<file path="src/rtl/pmt_count_packer_if.sv">
// Byte-stream bundle between the count combiner, the packer and the transmitter.
// The packer takes the master modport: it sources the tx byte stream.
interface pmt_count_packer_if;
  logic        bin_done;
  logic [15:0] sumout;
  logic        two_bytes;
  logic        tx_ready;
  logic        tx_valid;
  logic [7:0]  tx_data;

  modport master (
    input  bin_done, sumout, two_bytes, tx_ready,
    output tx_valid, tx_data
  );

  modport slave (
    output bin_done, sumout, two_bytes, tx_ready,
    input  tx_valid, tx_data
  );
endinterface

</file>
<file path="src/rtl/pmt_count_packer.sv">
// Buffers per-bin {two_bytes, sumout} samples and serialises each one as a
// low byte, optionally followed by its high byte, on a valid/ready stream.
module pmt_count_packer #(
  parameter int unsigned FIFO_DEPTH = 16,
  parameter int unsigned LEVEL_W    = 5
) (
  input  logic               clock,
  input  logic               reset_n,
  pmt_count_packer_if.master bus,
  output logic [LEVEL_W-1:0] fifo_level,
  output logic [7:0]         drop_count
);

  localparam int unsigned AW = $clog2(FIFO_DEPTH);

  typedef enum logic [1:0] {
    IDLE,
    LOW,
    HIGH
  } state_t;

  state_t state, state_n;

  logic [16:0]   mem [FIFO_DEPTH];
  logic [AW-1:0] wr_ptr;
  logic [AW-1:0] rd_ptr;
  logic [16:0]   head;

  logic          tx_valid_r;
  logic          valid_n;
  logic [7:0]    tx_data_r;
  logic          hi_flag;
  logic [7:0]    hi_byte;

  logic          full;
  logic          empty;
  logic          wr_en;
  logic          drop;
  logic          transfer;
  logic          pop;
  logic          load_low;
  logic          load_high;

  assign full     = (fifo_level == LEVEL_W'(FIFO_DEPTH));
  assign empty    = (fifo_level == '0);
  // A full FIFO drops the sample even if a pop frees a slot on the same edge.
  assign wr_en    = bus.bin_done & ~full;
  assign drop     = bus.bin_done & full;
  assign transfer = tx_valid_r & bus.tx_ready;
  assign head     = mem[rd_ptr];

  assign bus.tx_valid = tx_valid_r;
  assign bus.tx_data  = tx_data_r;

  always_ff @(posedge clock) begin
    if (reset_n && wr_en) begin
      mem[wr_ptr] <= {bus.two_bytes, bus.sumout};
    end
  end

  always_comb begin
    state_n   = state;
    valid_n   = tx_valid_r;
    pop       = 1'b0;
    load_low  = 1'b0;
    load_high = 1'b0;
    case (state)
      IDLE: begin
        if (!empty) begin
          pop      = 1'b1;
          load_low = 1'b1;
          valid_n  = 1'b1;
          state_n  = LOW;
        end
      end
      LOW: begin
        if (transfer) begin
          if (hi_flag) begin
            load_high = 1'b1;
            state_n   = HIGH;
          end else if (!empty) begin
            pop      = 1'b1;
            load_low = 1'b1;
          end else begin
            valid_n = 1'b0;
            state_n = IDLE;
          end
        end
      end
      HIGH: begin
        if (transfer) begin
          if (!empty) begin
            pop      = 1'b1;
            load_low = 1'b1;
            state_n  = LOW;
          end else begin
            valid_n = 1'b0;
            state_n = IDLE;
          end
        end
      end
      default: begin
        valid_n = 1'b0;
        state_n = IDLE;
      end
    endcase
  end

  always_ff @(posedge clock) begin
    if (!reset_n) begin
      state      <= IDLE;
      wr_ptr     <= '0;
      rd_ptr     <= '0;
      fifo_level <= '0;
      drop_count <= '0;
      tx_valid_r <= 1'b0;
      tx_data_r  <= '0;
      hi_flag    <= 1'b0;
      hi_byte    <= '0;
    end else begin
      state      <= state_n;
      tx_valid_r <= valid_n;

      if (wr_en) begin
        wr_ptr <= wr_ptr + AW'(1);
      end
      if (pop) begin
        rd_ptr <= rd_ptr + AW'(1);
      end

      case ({wr_en, pop})
        2'b10:   fifo_level <= fifo_level + LEVEL_W'(1);
        2'b01:   fifo_level <= fifo_level - LEVEL_W'(1);
        default: fifo_level <= fifo_level;
      endcase

      if (drop && (drop_count != '1)) begin
        drop_count <= drop_count + 8'd1;
      end

      // The high half of the entry is parked here so the FIFO slot can be
      // released at the same edge the low byte is presented.
      if (load_low) begin
        tx_data_r <= head[7:0];
        hi_flag   <= head[16];
        hi_byte   <= head[15:8];
      end else if (load_high) begin
        tx_data_r <= hi_byte;
      end
    end
  end

endmodule
</file>
<file path="src/flat_wrapper.sv">
// flat-port wrapper written by rule: the top's interface ports become plain ports
module pmt_count_packer_flat 
#(
  parameter int unsigned FIFO_DEPTH = 16,
  parameter int unsigned LEVEL_W    = 5
)
  (clock, reset_n, fifo_level, drop_count, bus_bin_done, bus_sumout, bus_two_bytes, bus_tx_ready, bus_tx_valid, bus_tx_data);
  pmt_count_packer_if bus_i ();
  input  logic clock;
  input  logic reset_n;
  output logic [LEVEL_W-1:0] fifo_level;
  output logic [7:0] drop_count;
  input wire logic [$bits(bus_i.bin_done)-1:0] bus_bin_done;
  input wire logic [$bits(bus_i.sumout)-1:0] bus_sumout;
  input wire logic [$bits(bus_i.two_bytes)-1:0] bus_two_bytes;
  input wire logic [$bits(bus_i.tx_ready)-1:0] bus_tx_ready;
  output wire logic [$bits(bus_i.tx_valid)-1:0] bus_tx_valid;
  output wire logic [$bits(bus_i.tx_data)-1:0] bus_tx_data;
  assign bus_i.bin_done = bus_bin_done;
  assign bus_i.sumout = bus_sumout;
  assign bus_i.two_bytes = bus_two_bytes;
  assign bus_i.tx_ready = bus_tx_ready;
  assign bus_tx_valid = bus_i.tx_valid;
  assign bus_tx_data = bus_i.tx_data;
  pmt_count_packer #(.FIFO_DEPTH(FIFO_DEPTH), .LEVEL_W(LEVEL_W)) u_core (.clock(clock), .reset_n(reset_n), .bus(bus_i), .fifo_level(fifo_level), .drop_count(drop_count));
endmodule
</file>
<file path="config.mk">
export PLATFORM = ihp-sg13g2
export DESIGN_NAME = pmt_count_packer_flat
export DESIGN_NICKNAME = d
export VERILOG_FILES = /design/src/rtl/pmt_count_packer_if.sv /design/src/rtl/pmt_count_packer.sv /design/src/flat_wrapper.sv
export SDC_FILE = /design/constraint.sdc
export NUM_CORES = 1
export LEC_CHECK = 0
export BUFFER_PORTS_ARGS = -buffer_cell sg13g2_buf_2
export CAP_MARGIN = 30
export CORE_UTILIZATION = 40
export DETAILED_ROUTE_END_ITERATION = 8
export HOLD_SLACK_MARGIN = 0.08
export PLACE_DENSITY_LB_ADDON = 0.2
export SLEW_MARGIN = 15
export SYNTH_ARGS = -nofsm -noshare
export SYNTH_HDL_FRONTEND = slang
export SYNTH_SLANG_ARGS = --single-unit
</file>
<file path="constraint.sdc">
create_clock -name clock -period 1.3 [get_ports clock]
set_input_delay 0.065 -clock clock [delete_from_list [all_inputs] [get_ports clock]]
set_output_delay 0.065 -clock clock [all_outputs]
set_load 0.02 [all_outputs]
</file>
# Word-level counts from Yosys, hierarchy flattened
# Memory sizes are Yosys's and may differ from the RTL's. A register that Yosys moved wholly into a read port is not among the register bits.
# Cells that the tools add are included.
word_totals:
  n_memories: 1
  mem_bits_rw: 272
  inputBits: 21
  reg_bits: 41
memory_table:
  columns: ["memory", "words", "word_bits", "read_ports", "rd_ports_with_merged_regs", "wr", "line", "source"]
  rows:
  - ["u_core.mem", 16, 17, 1, 1, 1, "pmt_count_packer.sv:24", "logic [16:0] mem [FIFO_DEPTH];"]
classes:
  reduce_logical: 8
  addsub: 5
  n_eq_ne: 11
  bitwise: 4
  mux: 28
ops:
  columns: ["cell", "count"]
  rows:
  - ["two-way mux 8 bit", 2]
  - ["two-way mux 1 bit", 15]
  - ["two-way mux 2 bit", 5]
  - ["case mux 5 bit (2 select lines)", 1]
  - ["adder 4 x 1 -> 4 bit, second input constant", 2]
  - ["adder 8 x 1 -> 8 bit, second input constant", 1]
  - ["two-way mux 4 bit", 2]
  - ["!= test 8 bit, second input constant", 1]
  - ["AND reduction 4 bit", 2]
  - ["case mux 1 bit (3 select lines)", 2]
  - ["case mux 2 bit (3 select lines)", 1]
  - ["adder 5 x 1 -> 5 bit, second input constant", 1]
  - ["equality test 5 bit, second input constant", 1]
  - ["zero test 5 bit", 1]
  - ["subtractor 5 x 1 -> 5 bit, second input constant", 1]
  - ["equality test 2 x 1 -> 1 bit, second input constant", 2]
  - ["equality test 2 bit, second input constant", 2]
  - ["!= test 2 x 1 -> 1 bit, second input constant", 2]
  - ["!= test 2 bit, second input constant", 2]
  - ["nonzero test 2 bit", 2]
  - ["bitwise AND 1 bit", 3]
  - ["!= test 3 x 1 -> 1 bit, second input constant", 1]
  - ["logical AND 1 bit", 2]
  - ["zero test 2 bit", 1]
  - ["NOT 1 bit", 1]

# Logic depth before layout (Yosys ltp)
logic_depth:
  word_depth: 7
  ltp_mapped: 9
  ltp_nobuf: 5

# Worst setup path after synthesis
# OpenSTA, ideal clock, no wires.
synth_timing:
  path_kind: "flip-flop to flip-flop"
  from: "register u_core.fifo_level[0]"
  to: "memory u_core.mem[13][10]"
  path_buffers: 4
  path_slack_ns: -0.062
  t_required_ns: 1.181
  stages_incl_launch_ff: 10
  setup_ns: 0.119
  arrival_time_ns: 1.243
  path_cell_list: "dfrbpq_1 -> buf_8 -> nor4_2 -> a21oi_2 -> buf_8 -> nand3_1 -> nor2_1 -> buf_8 -> buf_16 -> mux2_1"
synth_between:
  elab_chain_len: 6
synth_lines:
  columns: ["item", "line", "source"]
  rows:
  - ["start, declared", "pmt_count_packer.sv:10", "output logic [LEVEL_W-1:0] fifo_level,"]
  - ["start signal, assigned", "pmt_count_packer.sv:132", "2'b10: fifo_level <= fifo_level + LEVEL_W'(1);"]
  - ["start signal, assigned", "pmt_count_packer.sv:133", "2'b01: fifo_level <= fifo_level - LEVEL_W'(1);"]
  - ["start signal, assigned", "pmt_count_packer.sv:134", "default: fifo_level <= fifo_level;"]
  - ["equality test 5 bit", "pmt_count_packer.sv:44", "assign full = (fifo_level == LEVEL_W'(FIFO_DEPTH));"]
  - ["NOT 1 bit", "pmt_count_packer.sv:47", "assign wr_en = bus.bin_done & ~full;"]
  - ["bitwise AND 1 bit", "pmt_count_packer.sv:47", null]
  - ["logical AND 1 bit", "pmt_count_packer.sv:56", "if (reset_n && wr_en) begin"]
  - ["two-way mux 1 bit", "pmt_count_packer.sv:56", null]
  - ["two-way mux 1 bit (implied by the code)", "pmt_count_packer.sv:57", "mem[wr_ptr] <= {bus.two_bytes, bus.sumout};"]
  - ["end, declared", "pmt_count_packer.sv:24", null]
# No other way between the ends.

# Worst setup path after layout
layout_timing:
  from: "register u_core.fifo_level[0]"
  to: "memory u_core.mem[13][3]"
# The elaborated chain is that of the path after synthesis.

==> flow_summary_export.csv <==
group,metric,value,unit
routing,first_iter_violations,270,
timing,timing.clock.skew,9.959,ps
routing,drt_drc_violations_left,1,
yosys,mappedNetlistArea,27160,µm²
power,p_sw_share,17.46,%
die,floorplan.initialDensity,40.62,%
cts,htreeDepth,3,
critical_path,cp-end-kind,"register",
timing,maxSlewViolCount,0,
timing,finalSetupTns,0,ps
timing,slew_headroom,91.01,%
critical_path,worst-endpoint-arrival,1450,ps
die,die_height,295.6,µm
critical_path,crit_type,"register to register",
timing,worst-slew-pin-transition,225.3,ps
global_route,grt_start_max_net_pins,9,
timing,setup_viol,0,
timing,rsz0062_at_grt,"yes",
routing,metal2_length,26060,µm
die,num_io_pins,43,
layout,area_growth_syn_to_layout,22.84,%
routing,wl_per_cell,32.29,µm
critical_path,r2r.worst_path.cells,9,
yosys,syn_inst,1032,
yosys,synth_seq_cells,317,
critical_path,startpoint,"u_core.fifo_level[0]",
critical_path,required_time_of_the_critical_path,1490,ps
worst_hold_path,hold_start,"bus_sumout[5]",
layout,layout_common_cells,"317 x sg13g2_tiehi, 313 x sg13g2_dfrbpq_1, 269 x sg13g2_mux2_1",
die,tap_cells,0,
cts,cts_buffer_depth,3,
routing,routed_metal4_length,487,µm
yosys,part_of_the_yosys_area_used_for_sequential_elements,57.17,%
global_route,grt.total_usage,7.314,%
routing,detail-route-antenna-nets,0,
routing,drt-pass1-iter-count,6,
critical_path,critical_path.reg2reg.endpoint,"u_core.mem[13][3]",
timing,fin_crit,1254,ps
yosys,synth-main-ff-cell,"sg13g2_dfrbpq_1",
cts,number_of_clock_sinks,317,
cts,cts_tree,"done",
die,fp.coreArea,66870,µm²
layout,drive_above_1_share,15.51,%
timing,hold_violations,0,
run_status,status,"finished with violations",
power,power.share.clock,29.8,%
global_route,grt_pass1_vias,9856,
die,fp.dieArea,87370,µm²
global_route,overflow,0,
cts,tritoncts.num_buffers,49,
global_route,wire_length_of_the_first_global_routing_pass,73710,µm
yosys,ys.warnings.count,1,
power,totalPowerFinal,26.26,mW
routing,drt_wl_total,49150,µm
timing,period_share,96.50,%
layout,most_frequent_standard_cell_in_the_layout_excluding_fill_and_tap_cells,"sg13g2_tiehi",
power,p_leak,2333,nW
placed_design,port_buffers,42,
timing,max_freq,0.7972,GHz
power,sequentialPowerShare,56.2,%
power,power_switching,4.586,mW
run_status,failed_checks,"DRC",
yosys,syn_avg_cell_area,26.32,µm²
critical_path,worst-path-max-fanout,6,
worst_hold_path,number_of_cells_traversed_by_the_worst_hold_path,3,
critical_path,reg2reg_slack,50,ps
power,power.combinational.fraction,14.0,%
global_route,grt_antenna_before_repair,0,
cts,insertion_delay,320,ps
placed_design,final_hpwl_dp,36230,µm
cts,clkTransAtPathRegs,30,ps
routing,drt-vias-per-instance,5.783,
layout,antennaDiodeCount,0,
placed_design,gp_routability_congestion,0.4694,
timing,fanout_violations,0,
critical_path,startpoint_class_of_the_critical_path,"register",
power,power.ir.vdd_worst,17450,µV
cts,clock_tree.root_cell,"sg13g2_buf_8",
layout,n_fill_cell,3604,
worst_hold_path,timing.hold.worst.class,"primary input to register",
flow_run,cap_viol_max_count,0,
power,power_density,787.0,nW/µm²
routing,routed-via-count,8802,
layout,finalNonFillerCells,1522,
power,p_int,21.67,mW
worst_hold_path,hold_end,"u_core.mem[5][5]",
die,chipWidth,295.6,µm
routing,dr_wl_metal3,22600,µm
yosys,post_synth_num_cell_types,35,
layout,final_nets,1544,
critical_path,rr_startpoint,"u_core.fifo_level[0]",
die,placement_rows,68,
placed_design,placed_cells_incl_taps,1448,
[how the worst max path moves through the flow]
stage               slack, ps                 end
floorplan                 -30  u_core.mem[13][10]
global placement          -30    u_core.mem[3][5]
detailed placement        -40    u_core.mem[3][0]
CTS                       -10    u_core.mem[9][5]
global route              -30  u_core.mem[13][10]
finish                     50   u_core.mem[13][3]
[layout make-up]
type / instances / area (µm²) / area share (%)
multi-input cells: 592 / 10170 / 30.48
flip-flops and latches: 317 / 15540 / 46.56
inverters: 10 / 56.25 / 0.1686
tie cells: 317 / 2301 / 6.895
repair buffers: 236 / 3253 / 9.749
clock buffers: 50 / 2050 / 6.144
[critical path, cell delays in order (launching register included)]
cell	delay (ps)
sg13g2_dfrbpq_1	180
sg13g2_nor4_2	60
sg13g2_a21oi_2	80
sg13g2_buf_8	100
sg13g2_nand3_1	90
sg13g2_buf_4	110
sg13g2_buf_1	80
sg13g2_nor2_2	130
sg13g2_buf_8	130
sg13g2_mux2_2	170
[per-layer routing]
metal   up-vias  share of wire (%)  track usage (%)
Metal4        0               0.99          0.01458
Metal3       58                 46            12.34
Metal1     4736                  -                -
Metal5        -                  0                0
Metal2     4008                 53            17.37
[synthesized netlist by cell type (all sizes together) (11+ instances only)]
library cell | n | area share, %
a21oi | 13 | 0.45
a22oi | 33 | 1.3
and2 | 11 | 0.37
buf | 112 | 5.5
dfrbpq | 317 | 57
mux2 | 283 | 19
mux4 | 68 | 9.5
nand2 | 21 | 0.57
nand3 | 28 | 0.94
nor2 | 38 | 1.0
nor2b | 20 | 0.67
o21ai | 23 | 0.77
[sequential cells by signal, indices dropped and copies added (netlist names), named ones only]
signal / count
u_core.state: 2
u_core.bus.tx_data: 8
u_core.drop_count: 8
u_core.mem: 272
u_core.wr_ptr: 4
u_core.fifo_level: 5
u_core.bus.tx_valid: 1
u_core.hi_flag: 1
u_core.hi_byte: 8
u_core.rd_ptr: 4
[stage by stage]
stage / utilization (%) / hold slack (ps) / setup slack, ps / area (µm²)
finish: 49.90 / 134.8 / 45.56 / 33370
detailed placement: 45.65 / 284.5 / -38.60 / 30520
floorplan: - / 229.8 / -25.16 / 29550
CTS: 49.20 / 102.1 / -12.49 / 32900
global placement: 45.65 / 278.8 / -25.34 / 30520
global route: 49.90 / 121.8 / -25.97 / 33370
[power groups by stage]
stage	Combinational [mW]	Clock (mW)	Sequential [mW]
finish	3.68	7.82	14.8
floorplan	2.63	0	14.8
CTS	3.63	7.88	14.8
global placement	3.57	0	14.9
global route	3.95	8.23	14.8
detailed placement	3.59	0	14.9
[kinds of logic after synthesis]
family,count (synthesis),synth area share (%)
XOR/XNOR,15,0.8016
AND/OR/NAND/NOR,150,4.870
AO/OA/AOI/OAI,76,2.874
flip-flops,317,57.17
buffers and inverters,122,5.718
multiplexers,351,28.54
other,1,0.02672
[what timing repair did]
| action | in CTS | in global routing |
|---|---|---|
| resized for setup | 12 | 49 |
| pin swaps | 2 | 17 |
| endpoints found under the hold margin | 65 | 0 |
| hold buffers | 16 | 0 |
| endpoints found under the setup margin | 64 | 258 |
| setup buffers | 1 | 9 |
Power figures use the tool's default switching activity.
